==> config.mk <==
export PLATFORM = ihp-sg13g2
export DESIGN_NAME = piero_collector_flat
export DESIGN_NICKNAME = d
export VERILOG_FILES = /design/src/rtl/piero_collector_if.sv /design/src/rtl/piero_collector.sv /design/src/flat_wrapper.sv
export SDC_FILE = /design/constraint.sdc
export NUM_CORES = 1
export LEC_CHECK = 0
export ABC_AREA = 1
export BUFFER_PORTS_ARGS = -buffer_cell sg13g2_buf_4
export CORE_MARGIN = 35
export CORE_UTILIZATION = 48
export DETAILED_ROUTE_END_ITERATION = 8
export PLACE_DENSITY = 0.7
export SYNTH_ARGS = -nofsm -noshare
export SYNTH_HDL_FRONTEND = slang
export SYNTH_SLANG_ARGS = --single-unit
==> constraint.sdc <==
create_clock -name CLK -period 1.7 [get_ports CLK]
set_input_delay 0.255 -clock CLK [delete_from_list [all_inputs] [get_ports CLK]]
set_output_delay 0.255 -clock CLK [all_outputs]
set_load 0.02 [all_outputs]
==> src/rtl/piero_collector_if.sv <==
// Sample/record bundle between the piero encoder/decoder stage, the collector and its consumer.
// The master drives the samples and consumer ready; the slave (collector) returns the queued records.
interface piero_collector_if #(
  parameter int CNT_W = 8
);
  logic             STB;
  logic [1:0]       YA;
  logic             EA;
  logic [9:0]       YB;
  logic             EB;
  logic             OUT_RDY;
  logic             OUT_VLD;
  logic [1:0]       OUT_PRI;
  logic [3:0]       OUT_DIG;
  logic             FULL;
  logic [CNT_W-1:0] ERR_CNT;
  logic [CNT_W-1:0] DROP_CNT;

  modport master (
    output STB, YA, EA, YB, EB, OUT_RDY,
    input  OUT_VLD, OUT_PRI, OUT_DIG, FULL, ERR_CNT, DROP_CNT
  );

  modport slave (
    input  STB, YA, EA, YB, EB, OUT_RDY,
    output OUT_VLD, OUT_PRI, OUT_DIG, FULL, ERR_CNT, DROP_CNT
  );
endinterface

==> src/rtl/piero_collector.sv <==
// Captures piero encoder/decoder samples, validates them and queues {priority, digit}
// records in a first-word-fall-through FIFO, with saturating error/drop counters.
module piero_collector #(
  parameter int DEPTH = 4,
  parameter int CNT_W = 8
) (
  input  logic              CLK,
  input  logic              RSTN,
  piero_collector_if.slave  bus
);
  localparam int AW = $clog2(DEPTH);
  localparam logic [AW:0] DEPTH_C = (AW+1)'(DEPTH);

  function automatic logic is_onehot(input logic [9:0] v);
    return (v != '0) && ((v & (v - 10'd1)) == '0);
  endfunction

  function automatic logic [3:0] onehot_to_dig(input logic [9:0] v);
    logic [3:0] d;
    d = '0;
    for (int k = 0; k < 10; k++)
      if (v[k]) d = 4'(k);
    return d;
  endfunction

  function automatic logic [CNT_W-1:0] sat_inc(input logic [CNT_W-1:0] v);
    return (v == {CNT_W{1'b1}}) ? v : v + CNT_W'(1);
  endfunction

  // Stage 1: capture
  logic       vld_p1;
  logic [1:0] ya_p1;
  logic       ea_p1;
  logic [9:0] yb_p1;
  logic       eb_p1;

  always_ff @(posedge CLK or negedge RSTN) begin
    if (!RSTN) begin
      vld_p1 <= 1'b0;
      ya_p1  <= '0;
      ea_p1  <= 1'b0;
      yb_p1  <= '0;
      eb_p1  <= 1'b0;
    end else begin
      vld_p1 <= bus.STB;
      if (bus.STB) begin
        ya_p1 <= bus.YA;
        ea_p1 <= bus.EA;
        yb_p1 <= bus.YB;
        eb_p1 <= bus.EB;
      end
    end
  end

  // Stage 2: classify, then push / count on the next edge
  logic       onehot_p1;
  logic       err_p1;
  logic       good_p1;
  logic [5:0] rec_p1;

  assign onehot_p1 = is_onehot(yb_p1);
  assign err_p1    = vld_p1 && (eb_p1 || !onehot_p1);
  assign good_p1   = vld_p1 && !eb_p1 && onehot_p1 && ea_p1;
  assign rec_p1    = {ya_p1, onehot_to_dig(yb_p1)};

  logic [5:0]    mem [DEPTH];
  logic [AW-1:0] wr_ptr, rd_ptr;
  logic [AW:0]   count;
  logic          full, nonempty, push, pop, drop;

  assign full     = (count == DEPTH_C);
  assign nonempty = (count != '0);
  assign pop      = nonempty && bus.OUT_RDY;
  // A pop on the same edge frees a slot, so a full FIFO still accepts the record.
  assign push     = good_p1 && (!full || pop);
  assign drop     = good_p1 && full && !pop;

  always_ff @(posedge CLK) begin
    if (push) mem[wr_ptr] <= rec_p1;
  end

  always_ff @(posedge CLK or negedge RSTN) begin
    if (!RSTN) begin
      wr_ptr <= '0;
      rd_ptr <= '0;
      count  <= '0;
    end else begin
      if (push) wr_ptr <= wr_ptr + AW'(1);
      if (pop)  rd_ptr <= rd_ptr + AW'(1);
      case ({push, pop})
        2'b10:   count <= count + (AW+1)'(1);
        2'b01:   count <= count - (AW+1)'(1);
        default: count <= count;
      endcase
    end
  end

  logic [CNT_W-1:0] err_cnt, drop_cnt;

  always_ff @(posedge CLK or negedge RSTN) begin
    if (!RSTN) begin
      err_cnt  <= '0;
      drop_cnt <= '0;
    end else begin
      if (err_p1) err_cnt  <= sat_inc(err_cnt);
      if (drop)   drop_cnt <= sat_inc(drop_cnt);
    end
  end

  // Head is gated so that an empty FIFO presents zeros rather than stale storage.
  assign bus.OUT_VLD  = nonempty;
  assign bus.OUT_PRI  = nonempty ? mem[rd_ptr][5:4] : 2'b00;
  assign bus.OUT_DIG  = nonempty ? mem[rd_ptr][3:0] : 4'd0;
  assign bus.FULL     = full;
  assign bus.ERR_CNT  = err_cnt;
  assign bus.DROP_CNT = drop_cnt;
endmodule
==> src/flat_wrapper.sv <==
// flat-port wrapper written by rule: the top's interface ports become plain ports
module piero_collector_flat 
#(
  parameter int DEPTH = 4,
  parameter int CNT_W = 8
)
  (CLK, RSTN, bus_STB, bus_YA, bus_EA, bus_YB, bus_EB, bus_OUT_RDY, bus_OUT_VLD, bus_OUT_PRI, bus_OUT_DIG, bus_FULL, bus_ERR_CNT, bus_DROP_CNT);
  piero_collector_if #(.CNT_W(CNT_W)) bus_i ();
  input  logic CLK;
  input  logic RSTN;
  input wire logic [$bits(bus_i.STB)-1:0] bus_STB;
  input wire logic [$bits(bus_i.YA)-1:0] bus_YA;
  input wire logic [$bits(bus_i.EA)-1:0] bus_EA;
  input wire logic [$bits(bus_i.YB)-1:0] bus_YB;
  input wire logic [$bits(bus_i.EB)-1:0] bus_EB;
  input wire logic [$bits(bus_i.OUT_RDY)-1:0] bus_OUT_RDY;
  output wire logic [$bits(bus_i.OUT_VLD)-1:0] bus_OUT_VLD;
  output wire logic [$bits(bus_i.OUT_PRI)-1:0] bus_OUT_PRI;
  output wire logic [$bits(bus_i.OUT_DIG)-1:0] bus_OUT_DIG;
  output wire logic [$bits(bus_i.FULL)-1:0] bus_FULL;
  output wire logic [$bits(bus_i.ERR_CNT)-1:0] bus_ERR_CNT;
  output wire logic [$bits(bus_i.DROP_CNT)-1:0] bus_DROP_CNT;
  assign bus_i.STB = bus_STB;
  assign bus_i.YA = bus_YA;
  assign bus_i.EA = bus_EA;
  assign bus_i.YB = bus_YB;
  assign bus_i.EB = bus_EB;
  assign bus_i.OUT_RDY = bus_OUT_RDY;
  assign bus_OUT_VLD = bus_i.OUT_VLD;
  assign bus_OUT_PRI = bus_i.OUT_PRI;
  assign bus_OUT_DIG = bus_i.OUT_DIG;
  assign bus_FULL = bus_i.FULL;
  assign bus_ERR_CNT = bus_i.ERR_CNT;
  assign bus_DROP_CNT = bus_i.DROP_CNT;
  piero_collector #(.DEPTH(DEPTH), .CNT_W(CNT_W)) u_core (.CLK(CLK), .RSTN(RSTN), .bus(bus_i));
endmodule
==> ihp-sg13g2_excerpts/config.mk <==
# Some lines of ihp-sg13g2/config.mk
# The design's config.mk overrides what is set with ?=.
export DONT_USE_CELLS += \
sg13g2_lgcp_1 \
sg13g2_sighold \
sg13g2_slgcp_1 \
sg13g2_dfrbp_2
export IO_PLACER_V ?= Metal2
export IO_PLACER_H ?= Metal3
export MIN_ROUTING_LAYER    ?= Metal2
export MAX_ROUTING_LAYER    ?= Metal5
==> ihp-sg13g2_excerpts/tech.lef <==
# Some lines of ihp-sg13g2/lef/sg13g2_tech.lef
LAYER Metal1
  TYPE ROUTING ;
  DIRECTION HORIZONTAL ;
  PITCH 0.42 ;
  WIDTH 0.16 ;
END Metal1
LAYER Metal2
  TYPE ROUTING ;
  DIRECTION VERTICAL ;
  PITCH 0.48 ;
  WIDTH 0.20 ;
END Metal2
LAYER Metal3
  TYPE ROUTING ;
  DIRECTION HORIZONTAL ;
  PITCH 0.42 ;
  WIDTH 0.20 ;
END Metal3
LAYER Metal4
  TYPE ROUTING ;
  DIRECTION VERTICAL ;
  PITCH 0.48 ;
  WIDTH 0.20 ;
END Metal4
LAYER Metal5
  TYPE ROUTING ;
  DIRECTION HORIZONTAL ;
  PITCH 0.42 ;
  WIDTH 0.20 ;
END Metal5
# Some lines of ihp-sg13g2/lef/sg13g2_stdcell.lef
SITE CoreSite
  CLASS CORE ;
  SIZE 0.48 BY 3.78 ;
END CoreSite
==> ihp-sg13g2_excerpts/setRC.tcl <==
# Some lines of ihp-sg13g2/setRC.tcl
# Resistance in kohm and capacitance in pF, per um of wire. Final timing uses extracted values instead.
set_layer_rc -layer Metal2 -resistance 2.53519E-03 -capacitance 1.69121E-04
set_layer_rc -layer Metal3 -resistance 1.54329E-03 -capacitance 1.82832E-04
set_layer_rc -layer Metal4 -resistance 6.31424E-04 -capacitance 1.66454E-04
set_layer_rc -layer Metal5 -resistance 6.84051E-04 -capacitance 8.57431E-05
set_wire_rc -signal -resistance 2.07259E-03 -capacitance 1.73072E-04
set_wire_rc -clock -resistance 2.48603E-03 -capacitance 1.44812E-04
==> ihp-sg13g2_excerpts/cells.lib <==
/* Excerpt of the cell library that the flow read, with its values unchanged. It holds, for a
   selection of cell families, the type with the most total area after synthesis of the first run.
   Some cells of the worst setup path after synthesis of the first run are included. Some of that
   path's arcs have their delay table, with only the index points near the path's slews and loads.
   Other cells, attributes and tables are omitted. */
/* ihp-sg13g2/lib/sg13g2_stdcell_typ_1p20V_25C.lib */
library (sg13g2_stdcell_typ_1p20V_25C) {
  delay_model : table_lookup;
  capacitive_load_unit (1,pf);
  leakage_power_unit : "1pW";
  time_unit : "1ns";
  voltage_unit : "1V";
  nom_temperature : 25;
  nom_voltage : 1.2;
  operating_conditions (sg13g2_stdcell_typ_1p20V_25C) {
    process : 1;
    temperature : 25;
    voltage : 1.2;
  }
  lu_table_template (TIMING_DELAY_7x7ds1) {
    variable_1 : input_net_transition;
    variable_2 : total_output_net_capacitance;
  }
  cell (sg13g2_buf_4) {
    area : 14.5152;
    pin (X) {
      direction : "output";
      function : "A";
      max_capacitance : 1.2;
      timing () {
        related_pin : "A";
        timing_sense : positive_unate;
        timing_type : combinational;
        cell_fall (TIMING_DELAY_7x7ds1) {
          index_1 ("0.0186, 0.0966");
          index_2 ("0.001, 0.0936, 0.156");
          values ( \
            "0.0624446, 0.126646, 0.162059", \
            "0.0998451, 0.165055, 0.200625" \
          );
        }
      }
    }
    pin (A) {
      direction : "input";
      capacitance : 0.00370215;
    }
  }
  cell (sg13g2_dfrbpq_1) {
    area : 48.9888;
    cell_leakage_power : 510.516;
    pin (Q) {
      direction : "output";
      function : "IQ";
      max_capacitance : 0.3;
      timing () {
        related_pin : "CLK";
        timing_sense : non_unate;
        timing_type : rising_edge;
        cell_fall (TIMING_DELAY_7x7ds1) {
          index_1 ("0.0186, 0.0966");
          index_2 ("0.001, 0.0234");
          values ( \
            "0.154285, 0.209118", \
            "0.191894, 0.246853" \
          );
        }
      }
    }
    pin (CLK) {
      direction : "input";
      capacitance : 0.00276968;
    }
    pin (D) {
      direction : "input";
      capacitance : 0.00141962;
    }
    pin (RESET_B) {
      direction : "input";
      capacitance : 0.00508666;
    }
    ff (IQ,IQN) {
      clear : "RESET_B'";
      clocked_on : "CLK";
      next_state : "D";
    }
  }
  cell (sg13g2_nand2_1) {
    area : 7.2576;
    cell_leakage_power : 81.2456;
    pin (Y) {
      direction : "output";
      function : "!(A*B)";
      max_capacitance : 0.3;
    }
    pin (A) {
      direction : "input";
      capacitance : 0.00288593;
    }
    pin (B) {
      direction : "input";
      capacitance : 0.00297812;
    }
  }
  cell (sg13g2_nand3_1) {
    area : 9.072;
    pin (Y) {
      direction : "output";
      function : "!(A*B*C)";
      max_capacitance : 0.3;
      timing () {
        related_pin : "C";
        timing_sense : negative_unate;
        timing_type : combinational;
        cell_fall (TIMING_DELAY_7x7ds1) {
          index_1 ("0.0186, 0.0966");
          index_2 ("0.001, 0.0234");
          values ( \
            "0.0571511, 0.192513", \
            "0.0828929, 0.223763" \
          );
        }
      }
    }
    pin (A) {
      direction : "input";
      capacitance : 0.00287977;
    }
    pin (B) {
      direction : "input";
      capacitance : 0.00300949;
    }
    pin (C) {
      direction : "input";
      capacitance : 0.00297917;
    }
  }
  cell (sg13g2_nor2_2) {
    area : 10.8864;
    pin (Y) {
      direction : "output";
      function : "!(A+B)";
      max_capacitance : 0.3;
      timing () {
        related_pin : "A";
        timing_sense : negative_unate;
        timing_type : combinational;
        cell_rise (TIMING_DELAY_7x7ds1) {
          index_1 ("0.0966, 0.174, 0.3294");
          index_2 ("0.001, 0.0234");
          values ( \
            "0.0627281, 0.136898", \
            "0.0745904, 0.16073", \
            "0.0886413, 0.198483" \
          );
        }
      }
      timing () {
        related_pin : "B";
        timing_sense : negative_unate;
        timing_type : combinational;
        cell_rise (TIMING_DELAY_7x7ds1) {
          index_1 ("0.0186, 0.0966, 0.174, 0.3294");
          index_2 ("0.001, 0.0234");
          values ( \
            "0.0310609, 0.0993172", \
            "0.0515849, 0.133242", \
            "0.062146, 0.161613", \
            "0.0767924, 0.204997" \
          );
        }
      }
    }
    pin (A) {
      direction : "input";
      capacitance : 0.00580332;
    }
    pin (B) {
      direction : "input";
      capacitance : 0.00560432;
    }
  }
  cell (sg13g2_o21ai_1) {
    area : 9.072;
    cell_leakage_power : 126.64;
    pin (Y) {
      direction : "output";
      function : "!((A1+A2)*B1)";
      max_capacitance : 0.3;
      timing () {
        related_pin : "A1";
        timing_sense : negative_unate;
        timing_type : combinational;
        cell_rise (TIMING_DELAY_7x7ds1) {
          index_1 ("0.0186, 0.0966");
          index_2 ("0.001, 0.0234, 0.039");
          values ( \
            "0.0668415, 0.223627, 0.330984", \
            "0.0953483, 0.256032, 0.363672" \
          );
        }
      }
    }
    pin (A1) {
      direction : "input";
      capacitance : 0.00337155;
    }
    pin (A2) {
      direction : "input";
      capacitance : 0.0033406;
    }
    pin (B1) {
      direction : "input";
      capacitance : 0.00320963;
    }
  }
  cell (sg13g2_xnor2_1) {
    area : 14.5152;
    cell_leakage_power : 194.767;
    pin (Y) {
      direction : "output";
      function : "!(A^B)";
      max_capacitance : 0.3;
    }
    pin (A) {
      direction : "input";
      capacitance : 0.00562179;
    }
    pin (B) {
      direction : "input";
      capacitance : 0.00508831;
    }
  }
}
# Cells and area after synthesis of the first run, for the excerpt's cell types
# synth_cells_by_type
cell_type,n,total_area_um2
dfrbpq_1,62,3037.3
nand2_1,58,420.9
o21ai_1,45,408.2
xnor2_1,13,188.7
nand3_1,15,136.1
nor2_2,9,98.0
buf_4,4,58.1
types not in the excerpt (14),117,1001.5
total,323,5348.9

# Worst setup path after synthesis of the first run, arc by arc
# OpenSTA, ideal clock, no wires.
# synth_path_start
path_type,flip-flop to flip-flop
launch_clk_at_ns,0.0000
# synth_arcs
cell_type,arc,edge_in_out,in_slew_ns,fanout,load_pF,arc_delay_ns,out_arrival_ns
dfrbpq_1,CLK->Q,rise->fall,0.0000,4,0.0143,0.1779,0.1779
nor2_2,B->Y,fall->rise,0.0527,4,0.0155,0.0881,0.2660
nand2_2,B->Y,rise->fall,0.0856,2,0.0083,0.0718,0.3378
nand2_2,A->Y,fall->rise,0.0459,1,0.0031,0.0304,0.3682
nand3_1,C->Y,rise->fall,0.0243,2,0.0089,0.1068,0.4750
nor2_2,A->Y,fall->rise,0.0982,3,0.0088,0.0890,0.5640
nand3_1,A->Y,rise->fall,0.0612,5,0.0221,0.1919,0.7559
nor2_2,B->Y,fall->rise,0.2022,3,0.0165,0.1372,0.8930
nand2_2,A->Y,rise->fall,0.1153,3,0.0092,0.0744,0.9674
buf_4,A->X,fall->fall,0.0559,10,0.0307,0.1011,1.0684
o21ai_1,A1->Y,fall->rise,0.0390,1,0.0014,0.0772,1.1456
# synth_path_end
t_arrival_ns,1.1456
t_required_ns,1.5701
setup_slack_ns,0.4245

==> impl_summary.txt, run 1 <==
----------------------------------------------------
[Die]
  Std-Cell Rows ... 27
  Width of the die ... between 150 and 200 um
  Number of placed I/O pins ... 42
  Die height ... between 150 and 200 um
  Tap Count ... 0
  Core Footprint ... 10700 sq um
  Total Die Area ... ~30000 sq um
  Starting density of the core ... ~50%

[Synthesis]
  Multiplexer share of the synthesized area ... under 10%
  Area share of and/or/nand/nor cells after synthesis ... 20.4%
  Register area share after synthesis ... about 57%
  Total of warnings raised by yosys ... 1
  Avg Inst Size Synth ... 16.6 sq um
  Number of distinct standard cells referenced by the synthesized netlist ... 21
  XOR/XNOR Fraction of Synth Area ... 4.88%
  Share of the synthesized area in compound gates (AO/OA/AOI/OAI) ... 10.7%
  Number of standard cells after synthesis ... 323
  Synthesized flop and latch total ... 62
  Synthesized cell area ... approximately 5300 sq um
  Dominant combinational cell family by area after synthesis ... simple AND/OR/NAND/NOR gates

[Worst setup path]
  Critical path buffer and inverter count ... 2
  Maximum single-stage delay on the critical path ... between 0.2 and 0.25 ns
  Slowest-stage cell, CP ... nand3_1
  Family with the most delay on the worst path ... simple AND/OR/NAND/NOR gates
  Crit end category ... flip-flop
  Data required time of the worst path ... approximately 1.9 ns
  Largest fanout on the critical path ... 7
  Worst Setup Start Kind ... flip-flop
  Most common cell type on the critical path ... nand3_1
  Cell chain of the critical path ... nor2_2 > nand2_2 > nand2_2 > nand3_1 > nor2_2 > nand3_1 > inv_2 > nand3_1 > buf_1 > o21ai_1
  Critical path start-end classification ... flip-flop to flip-flop
  Setup slack of the most critical reg-to-reg path ... between 0.15 and 0.2 ns
  Arrival @ worst endpoint ... 1.70 ns

[Cells and area]
  Most frequent cells in the layout ... dfrbpq_1 (61), nand2_1 (58), o21ai_1 (45)
  Ant. Diodes ... 0
  Area growth from synthesis to layout ... 22.7%
  Fill cell total of the finished layout ... 553
  Fraction of layout instances using a drive strength above 1 ... between 10% and 20%
  Non-Filler Cell Area, Final ... between 6000 and 7000 sq um
  Final nets ... roughly 430
  Commonest non-fill, non-tap cell in the layout ... dfrbpq_1

[Clock tree]
  Clock-pin slew reported for the worst setup and hold paths after clock tree synthesis ... around 0.03 ns
  Post-cts resize count ... 0
  Total of hold buffers inserted after clock tree synthesis ... 0
  Setup Buffers After CTS ... 0
  Maximum root-to-sink buffer count ... 2
  Master cell of the clock root buffer ... buf_4
  Deepest level of the CTS H-tree ... 4
  TritonCTS Buffers ... 17
  # clock sinks ... 62
  Worst-Skew Late Latency ... about 0.33 ns
  Clock tree from TritonCTS ... done

[Timing]
  Number of failing hold endpoints at the final stage ... 0
  Slew at the pin with the worst max-slew slack ... roughly 0.28 ns
  Crit path setup slack, layout ... about 0.19 ns
  Endpoints failing setup ... 0
  Pins over their fanout limit ... 1
  Setup repair after global routing missed its margin ... no
  Highest achievable clock rate ... ~0.66 GHz
  Worst hold slack after final layout ... 0.0924 ns
  Ratio of final minimum period to clock period ... 88.8%
  Final min period ... roughly 1.5 ns
  Tightest slew margin relative to the limit ... 88.7%
  Setup TNS ... 0 ns
  Clock skew ... ~0.0047 ns
  Max-slew violation total from the final report ... 0

[Detailed routing]
  DR WL Metal3 ... slightly below 4000 um
  1st-pass router iterations ... 4
  Metal2 WL ... 4680 um
  Post-Route WL ... ~8700 um
  Drt first-iter violations ... 78
  Count of unresolved DRC violations after routing ... 0
  Average wire length per cell after detail routing ... roughly 21 um
  Vias ... 2170
  Post-route ant nets ... 0
  WL Metal4 ... 33 um
  Mean number of vias per cell ... roughly 5.2

[Placement]
  I/O Buffers ... 41
  Post-Place Setup Slack ... between 0.2 and 0.25 ns
  Area after detailed placement ... roughly 6000 sq um
  Half-perimeter wire length after detailed placement ... just under 7000 um
  Routability congestion estimate from global placement ... about 0.5

[Pwr]
  Worst IR Drop VDD ... about 13 mV
  Static leakage ... between 300 and 400 nW
  PD cells ... roughly 660 nW/um^2
  Overall power ... between 0.004 and 0.005 W

[Run status]
  Violated checks ... fanout limit
  Result of the run ... finished, violations left

[Global route]
  Leftover overflow at the end of global routing ... 0
  Wire length of the first global-routing pass ... 14200 um
  Antenna violations before repair ... 0
  Overall global routing resource usage ... roughly 4.1%
  Vias in the first global route ... around 2400
  Maximum number of pins on one net before global-route repair ... 17

[Job]
  Max capacitance violation total ... 0

[Min path]
  Worst hold path type ... input port to flip-flop

----------------------------------------------------
[registers in the layout, summed over array words and instances, names as in the netlist]
name                 count
u_core.bus.DROP_CNT      8
u_core.yb_p1            10
u_core.rd_ptr            2
u_core.eb_p1             1
u_core.mem              24
u_core.count             3
u_core.ea_p1             1
u_core.vld_p1            1
u_core.ya_p1             2
u_core.wr_ptr            2
u_core.bus.ERR_CNT       8
[stage by stage]
step | std cells | utilization, %
after floorplan | 346 | -
after detailed placement | 397 | 57.4
final | 416 | 61.2
after global routing | 416 | 61.2
after CTS | 416 | 61.1
after global placement | 397 | 57.4
[final timing paths]
| path | start | endpoint | cells after the start |
|---|---|---|---|
| setup reg to reg | u_core.yb_p1[2] | u_core.mem[0][2] | 10 |
| max in group asynchronous | RSTN | u_core.wr_ptr[1] | 3 |
| min in group asynchronous | RSTN | u_core.bus.DROP_CNT[6] | 1 |
| setup / recovery | u_core.yb_p1[2] | u_core.mem[0][2] | 10 |
| hold reg to reg | u_core.wr_ptr[0] | u_core.wr_ptr[0] | 1 |
| hold / removal | bus_YB[3] | u_core.yb_p1[3] | 3 |
[power breakdown]
| group | switching, W | total [W] | internal, W |
|---|---|---|---|
| registers | 0.000105 | 0.00231 | 0.00221 |
| logic | 0.000486 | 0.000889 | 0.000402 |
| clock network | 0.000392 | 0.00110 | 0.000710 |
| total | 0.000983 | 0.00431 | 0.00332 |
[final cells by class]
| type | instances | area, sq um | share of cell area, % |
|---|---|---|---|
| clock buffers | 17 | 392 | 5.97 |
| clock inverters | 2 | 10.9 | 0.166 |
| inverters | 32 | 180 | 2.74 |
| multi-input cells | 219 | 2030 | 31.0 |
| flip-flops and latches | 62 | 3040 | 46.3 |
| tie cells | 24 | 174 | 2.65 |
| repair buffers | 60 | 733 | 11.2 |
[metal layers]
| layer | GRT usage (%) | vias up | share of wire [%] |
|---|---|---|---|
| Metal3 | 7.06 | 8 | 46 |
| Metal1 | - | 1249 | - |
| Metal2 | 9.44 | 913 | 54 |
| Metal5 | 0 | - | 0 |
| Metal4 | 0 | 0 | 0.38 |
[cell usage after synthesis (all sizes together)]
cell     n  share of area, %
nand2   64               9.1
dfrbpq  62                57
o21ai   45               7.6
inv     32               3.3
nor2    26               4.1
a21oi   18               3.1
nand2b  15               2.5
nand3   15               2.5
xnor2   13               3.5
buf      9               1.8
mux2     6               2.0
nor2b    6               1.0
xor2     5               1.4
nor3     4              0.68
and2     1              0.17
nand4    1              0.20
tiehi    1              0.14
[tightest hold or removal path, cell delays in order]
cell and delay (ns):
buf_4 0.06, nand2_1 0.04, o21ai_1 0.04
[cells by family after synthesis]
kind of cell / after synthesis
XOR/XNOR: 18
buffers and inverters: 41
flip-flops: 62
AO/OA/AOI/OAI: 63
AND/OR/NAND/NOR: 132
other: 1
multiplexers: 6
Note: power is estimated with default switching activity, not from simulation.
==> run 2: changes to the inputs <==
CTS_CLUSTER_DIAMETER = 120   (was unset)
clock period = 1.4 ns   (was 1.7 ns; I/O delays follow)
==> impl_summary.txt, run 2 (synthesis results as in run 1) <==
----------------------------------------------------
[Global route]
  Overall global routing resource usage ... 4.18% (+0.11 points)
  Vias in the first global route ... 2332 (-1.3%)
  Wire length of the first global-routing pass ... 14500 um (+2.1%)
  Antenna violations before repair ... 0 (unchanged)
  Leftover overflow at the end of global routing ... 0 (unchanged)
  Maximum number of pins on one net before global-route repair ... 17 (unchanged)

[Worst setup path]
  Crit end category ... flip-flop
  Arrival @ worst endpoint ... 1.55 ns (-0.15 ns)
  Data required time of the worst path ... 1.60 ns (-0.29 ns)
  Setup crit start ... u_core.yb_p1[2]
  Setup slack of the most critical reg-to-reg path ... 0.05 ns (-0.14 ns)
  Cell chain of the critical path ... nor2_2 > nor2_2 > nor2_2 > nand3_1 > nor2_2 > nand3_1 > buf_1 > nor2_2 > nand2_2 > buf_4 > o21ai_1
  Worst Setup Start Kind ... flip-flop
  Critical path start-end classification ... flip-flop to flip-flop
  Terminus of the critical flop-to-flop path ... u_core.mem[3][5]
  Cell depth of the worst flop-to-flop path ... 11 (+1)
  Slowest-stage cell, CP ... dfrbpq_2
  Largest fanout on the critical path ... 8 (+1)
  Maximum single-stage delay on the critical path ... 0.19 ns (-0.04 ns)
  Most common cell type on the critical path ... nor2_2
  Endpoint of the worst setup timing path ... u_core.mem[3][5]
  R2R Path Start ... u_core.yb_p1[2]

[Clock tree]
  Clock-pin slew reported for the worst setup and hold paths after clock tree synthesis ... 0.03 ns (about the same)
  # clock sinks ... 62 (unchanged)
  Master cell of the clock root buffer ... buf_4
  Total of hold buffers inserted after clock tree synthesis ... 0 (unchanged)
  Maximum root-to-sink buffer count ... 2 (unchanged)
  Clock tree from TritonCTS ... done
  Deepest level of the CTS H-tree ... 4 (unchanged)
  Worst-Skew Late Latency ... 0.33 ns (about the same)
  TritonCTS Buffers ... 17 (unchanged)

[Cells and area]
  Most frequent cells in the layout ... nand2_1 (57), dfrbpq_1 (57), buf_4 (48)
  Fraction of layout instances using a drive strength above 1 ... 23.1% (+4.6 points)
  Area growth from synthesis to layout ... 27.5%
  Multi-input combinational cell area ... 2060 sq um (+1.2%)
  Number of flip-flops in the largest register ... 24 (unchanged)
  Register area ... 3050 sq um (+0.24%)
  Final nets ... 451 (+3.9%)
  Ant. Diodes ... 0 (unchanged)
  Register with the highest flop count ... u_core.mem
  Fill cell total of the finished layout ... 551 (-0.36%)
  Registers with the most flip-flops ... u_core.mem (24), u_core.yb_p1 (10)

[Detailed routing]
  1st-pass router iterations ... 4 (unchanged)
  Post-route ant nets ... 0 (unchanged)
  WL Metal4 ... 227 um (+590%)
  Post-Route WL ... 9170 um (+6.0%)
  Count of unresolved DRC violations after routing ... 0 (unchanged)
  DR WL Metal3 ... 3880 um (-1.6%)
  Vias ... 2297 (+5.9%)
  Mean number of vias per cell ... 5.30 (+1.7%)
  Drt first-iter violations ... 106 (+36%)
  Average wire length per cell after detail routing ... 21.2 um (+1.8%)
  Metal2 WL ... 5070 um (+8.2%)

[Run status]
  Result of the run ... finished, violations left
  Violated checks ... fanout limit

[Die]
  Die height ... 176 um (unchanged)
  Tap Count ... 0 (unchanged)
  Number of placed I/O pins ... 42 (unchanged)
  Core Footprint ... 10700 sq um (unchanged)
  Width of the die ... 176 um (unchanged)
  Total Die Area ... 30800 sq um (unchanged)
  Starting density of the core ... 49.9% (unchanged)
  Std-Cell Rows ... 27 (unchanged)

[Timing]
  Final min period ... 1.35 ns (-0.163 ns)
  Highest achievable clock rate ... 0.743 GHz (+12%)
  Pins over their fanout limit ... 1 (unchanged)
  Worst hold slack after final layout ... 0.0356 ns (-0.0568 ns)
  Number of failing hold endpoints at the final stage ... 0 (unchanged)
  Clock skew ... 0.00901 ns (+0.00428 ns)
  Slew at the pin with the worst max-slew slack ... 0.281 ns (-0.00324 ns)
  Setup repair after global routing missed its margin ... yes
  Max-slew violation total from the final report ... 0 (unchanged)
  Setup TNS ... 0 ns (unchanged)
  Tightest slew margin relative to the limit ... 88.8% (+0.13 points)
  Endpoints failing setup ... 0 (unchanged)
  Ratio of final minimum period to clock period ... 96.2% (+7.4 points)

[Min path]
  Worst hold path type ... input port to flip-flop

[Placement]
  Half-perimeter wire length after detailed placement ... 7260 um (+4.5%)
  Routability congestion estimate from global placement ... 0.495 (+0.32%)
  I/O Buffers ... 41 (unchanged)

[Pwr]
  Static leakage ... 289 nW (-4.0%)
  Worst IR Drop VDD ... 9.40 mV (-25%)
  PD cells ... 780 nW/um^2 (+19%)

[Job]
  Max capacitance violation total ... 0 (unchanged)

----------------------------------------------------
==> run 2: worst min path at each step <==
stage / start / to / slack, ns / depth (start not counted)
after floorplan: bus_STB / u_core.vld_p1 / 0.24 / 0
after global placement: u_core.wr_ptr[0] / u_core.wr_ptr[0] / 0.27 / 1
after detailed placement: u_core.rd_ptr[1] / u_core.rd_ptr[1] / 0.28 / 1
after CTS: bus_YB[7] / u_core.yb_p1[7] / 0.03 / 3
after global routing: bus_YB[7] / u_core.yb_p1[7] / 0.002 / 3
final: bus_YB[7] / u_core.yb_p1[7] / 0.04 / 3
==> run 2: per-stage QoR <==
| stage | instances | power [W] | area (sq um) | setup slack (ns) | util [%] |
|---|---|---|---|---|---|
| 3_5_place_dp | 405 | 0.00397 | 6230 | 0.0162 | 58.1 |
| 6_report | 433 | 0.00532 | 6820 | 0.0534 | 63.6 |
| 4_1_cts | 424 | 0.00533 | 6640 | 0.00496 | 61.9 |
| 5_1_grt | 433 | 0.00557 | 6820 | -0.0651 | 63.6 |
| 3_3_place_gp | 405 | 0.00394 | 6230 | 0.0486 | 58.1 |
| 2_1_floorplan | 346 | 0.00344 | 5520 | 0.124 | - |
==> run 2: area by class of cell <==
type | count | area share [%]
sequential | 62 | 44.7
clock inverter | 2 | 0.160
multi-input combinational | 219 | 30.2
clock buffer | 17 | 5.75
inverter | 32 | 2.71
tie | 24 | 2.55
timing repair buffer | 77 | 14.0
==> run 2: repair_timing <==
item,in CTS,in global routing
pin swaps,0,13
resized for setup,3,26
setup endpoints to repair,7,41
setup buffers,0,9
==> run 2: metal layers <==
metal	GRT usage [%]	part of all wire [%]	vias up
Metal1	-	-	1287
Metal2	10.4	55	979
Metal3	6.72	42	31
Metal4	0	2.5	0
Metal5	0	0	-
==> run 2: report_power, final <==
part           internal [W]  switching, W
Sequential          0.00268      0.000115
Clock              0.000863      0.000475
Combinational      0.000547      0.000636
Total               0.00409       0.00123
==> run 2: critical path: cells and delay by family (launching register included) <==
family,cells,cell delay (ns)
and+or+nand+nor,8,0.74
buffers and inverters,2,0.20
DFF,1,0.19
AOI/OAI and AO/OA,1,0.09
==> run 3: changes to the inputs <==
ABC_AREA = 0   (was 1)
PLACE_DENSITY = unset   (was 0.7)
PLACE_DENSITY_LB_ADDON = 0.1   (was unset)
==> impl_summary.txt, run 3 <==
----------------------------------------------------
[Synthesis]
  Area share of and/or/nand/nor cells after synthesis ... 13.1% (-7.3 points)
  Synthesized cell area ... 5380 sq um (+0.54%)
  Most used flip-flop cell after synthesis ... dfrbpq_1
  Dominant combinational cell family by area after synthesis ... multiplexers
  Library cell with the highest instance count after synthesis ... dfrbpq_1
  Top cells by instance count after synthesis ... dfrbpq_1 (62), mux2_1 (34), nand2_1 (20), inv_1 (12)
  Multiplexer share of the synthesized area ... 17.2% (+15 points)
  Ranking of synthesized cells by area ... dfrbpq_1 (56%), mux2_1 (11%), mux4_1 (4.3%)
  Number of standard cells after synthesis ... 246 (-24%)
  XOR/XNOR Fraction of Synth Area ... 4.05% (-0.84 points)
  Number of distinct standard cells referenced by the synthesized netlist ... 32 (+52%)
  Avg Inst Size Synth ... 21.9 sq um (+32%)
  Total of warnings raised by yosys ... 1 (unchanged)
  Proportion of netlist area held by the largest area contributor ... 56.5% (-0.31 points)
  Register area share after synthesis ... 56.5% (-0.31 points)
  Cell type with the largest total area after synthesis ... dfrbpq_1
  Share of the synthesized area in compound gates (AO/OA/AOI/OAI) ... 5.60% (-5.1 points)
  Synthesized flop and latch total ... 62 (unchanged)

[Clock tree]
  TritonCTS Buffers ... 17 (unchanged)
  Clock-pin slew reported for the worst setup and hold paths after clock tree synthesis ... 0.03 ns (about the same)
  Clock tree from TritonCTS ... done
  Worst-Skew Late Latency ... 0.33 ns (about the same)
  Total of hold buffers inserted after clock tree synthesis ... 0 (unchanged)
  Master cell of the clock root buffer ... buf_4
  # clock sinks ... 62 (unchanged)
  Maximum root-to-sink buffer count ... 2 (unchanged)
  Deepest level of the CTS H-tree ... 4 (unchanged)

[Global route]
  Overall global routing resource usage ... 4.22% (+0.038 points)
  Wire length of the first global-routing pass ... 14500 um (+0.30%)
  Leftover overflow at the end of global routing ... 0 (unchanged)
  Antenna violations before repair ... 0 (unchanged)
  Maximum number of pins on one net before global-route repair ... 17 (unchanged)
  Vias in the first global route ... 2328 (-0.17%)

[Die]
  Starting density of the core ... 49.9% (about the same)
  Std-Cell Rows ... 27 (unchanged)
  Tap Count ... 0 (unchanged)
  Number of placed I/O pins ... 42 (unchanged)
  Width of the die ... 176 um (+0.17%)
  Die height ... 176 um (+0.17%)
  Core Footprint ... 10800 sq um (+0.46%)
  Total Die Area ... 30900 sq um (+0.33%)

[Timing]
  Ratio of final minimum period to clock period ... 105% (+8.6 points)
  Clock skew ... 0.00462 ns (-0.00439 ns)
  Highest achievable clock rate ... 0.681 GHz (-8.2%)
  Pins over their fanout limit ... 1 (unchanged)
  Tightest slew margin relative to the limit ... 88.4% (-0.40 points)
  Crit path setup slack, layout ... -0.0674 ns (-0.121 ns)
  Slew at the pin with the worst max-slew slack ... 0.291 ns (+0.0100 ns)
  Max-slew violation total from the final report ... 0 (unchanged)
  Final min period ... 1.47 ns (+0.121 ns)
  Number of failing hold endpoints at the final stage ... 0 (unchanged)
  Setup repair after global routing missed its margin ... yes
  Endpoints failing setup ... 22 (+22)

[Detailed routing]
  Post-Route WL ... 9100 um (-0.83%)
  Count of unresolved DRC violations after routing ... 0 (unchanged)
  Mean number of vias per cell ... 5.42 (+2.2%)
  Average wire length per cell after detail routing ... 23.7 um (+12%)
  DR WL Metal3 ... 4310 um (+11%)
  Vias ... 2076 (-9.6%)
  Metal2 WL ... 4730 um (-6.7%)
  Drt first-iter violations ... 121 (+14%)
  Post-route ant nets ... 0 (unchanged)
  WL Metal4 ... 57 um (-75%)
  1st-pass router iterations ... 4 (unchanged)

[Worst setup path]
  Family with the most delay on the worst path ... simple AND/OR/NAND/NOR gates
  Largest fanout on the critical path ... 6 (-2)
  Maximum single-stage delay on the critical path ... 0.19 ns (about the same)
  Arrival @ worst endpoint ... 1.68 ns (+0.13 ns)
  Critical path buffer and inverter count ... 2 (unchanged)
  Crit end category ... flip-flop
  Critical path start-end classification ... flip-flop to flip-flop
  Worst Setup Start Kind ... flip-flop
  Cell chain of the critical path ... or2_1 > xnor2_1 > mux2_2 > nand4_1 > buf_2 > nor4_2 > buf_8 > mux2_1
  Data required time of the worst path ... 1.62 ns (+0.02 ns)
  Slowest-stage cell, CP ... dfrbpq_2

[Job]
  Max capacitance violation total ... 0 (unchanged)

[Cells and area]
  Ant. Diodes ... 0 (unchanged)
  Commonest non-fill, non-tap cell in the layout ... dfrbpq_1
  Fraction of layout instances using a drive strength above 1 ... 26.4% (+3.3 points)
  Register with the highest flop count ... u_core.mem
  Most frequent cells in the layout ... dfrbpq_1 (56), buf_4 (46), buf_1 (46)
  Registers with the most flip-flops ... u_core.mem (24), u_core.yb_p1 (10)
  Number of flip-flops in the largest register ... 24 (unchanged)
  Area growth from synthesis to layout ... 30.9%
  Core occupancy in the finished layout ... 65.3% (+1.7 points)
  Final nets ... 388 (-14%)

[Pwr]
  Static leakage ... 285 nW (-1.5%)
  Worst IR Drop VDD ... 5.92 mV (-37%)
  PD cells ... 703 nW/um^2 (-9.9%)
  Overall power ... 0.00495 W (-7.0%)

[Run status]
  Violated checks ... fanout limit, setup timing
  Result of the run ... finished, violations left

[Placement]
  I/O Buffers ... 41 (unchanged)
  Half-perimeter wire length after detailed placement ... 7040 um (-3.0%)
  Routability congestion estimate from global placement ... 0.501 (+1.2%)

[Min path]
  Worst hold path type ... input port to flip-flop

----------------------------------------------------
-- run 3: cell families (layout without fill, tap and decap cells) --
group           after synthesis  count (layout)
buf+inv                      22             136
other cells                   1              24
xor+xnor                     15              15
simple gates                 72              72
compound gates               30              30
flops                        62              62
mux                          44              44
-- run 3: layout make-up --
class,instances,area (sq um)
Clock inverter,2,10.9
Multi-Input combinational cell,161,2180
Tie cell,24,174
Inverter,12,65.3
Clock buffer,30,486
Sequential cell,62,3050
Fill cell,518,3740
Timing Repair Buffer,92,1080
-- run 3: report_power, final --
group	internal, W	total, W	switching (W)
logic	0.000423	0.000646	0.000223
registers	0.00263	0.00281	0.000172
clock network	0.000968	0.00150	0.000527
-- run 3: path summary, 6_finish.rpt --
kind	startpoint	slack, ns	cells after the start	end
max	u_core.yb_p1[9]	-0.07	8	u_core.mem[0][0]
min	bus_YB[5]	0.04	3	u_core.yb_p1[5]
max reg2reg	u_core.yb_p1[9]	-0.07	8	u_core.mem[0][0]
min reg2reg	u_core.bus.DROP_CNT[6]	0.29	1	u_core.bus.DROP_CNT[6]
max in group asynchronous	RSTN	0.93	3	u_core.yb_p1[0]
min in group asynchronous	RSTN	0.08	1	u_core.bus.ERR_CNT[7]
-- run 3: worst min-delay path, cell delays in order --
cell and delay, ns:
buf_4 0.06, nand2_1 0.03, o21ai_1 0.04
-- run 3: per-stage QoR --
stage / setup slack [ns] / hold slack, ns / TNS [ns] / instance area [sq um] / cells
5_1_grt: -0.163 / 0.0116 / -3.92 / 7040 / 383
6_report: -0.0674 / 0.0369 / -0.571 / 7040 / 383
4_1_cts: -0.0164 / 0.0246 / -0.0624 / 6940 / 379
2_1_floorplan: -0.00645 / 0.242 / -0.00645 / 5550 / 269
3_3_place_gp: -0.0322 / 0.286 / -0.0505 / 6410 / 346
3_5_place_dp: -0.0497 / 0.291 / -0.334 / 6410 / 346
-- run 3: layer usage --
layer	global-route usage (%)	part of all wire, %	vias to the layer above
Metal1	-	-	1160
Metal5	0	0	-
Metal3	7.12	47	15
Metal4	0	0.63	0
Metal2	10.0	52	901
-- run 3: timing repair --
item                                    CTS  global route
pin swaps                                 5            12
setup buffers                             1             4
resized for setup                         8            19
endpoints found under the setup margin   35            43
endpoints found under the hold margin     0             0
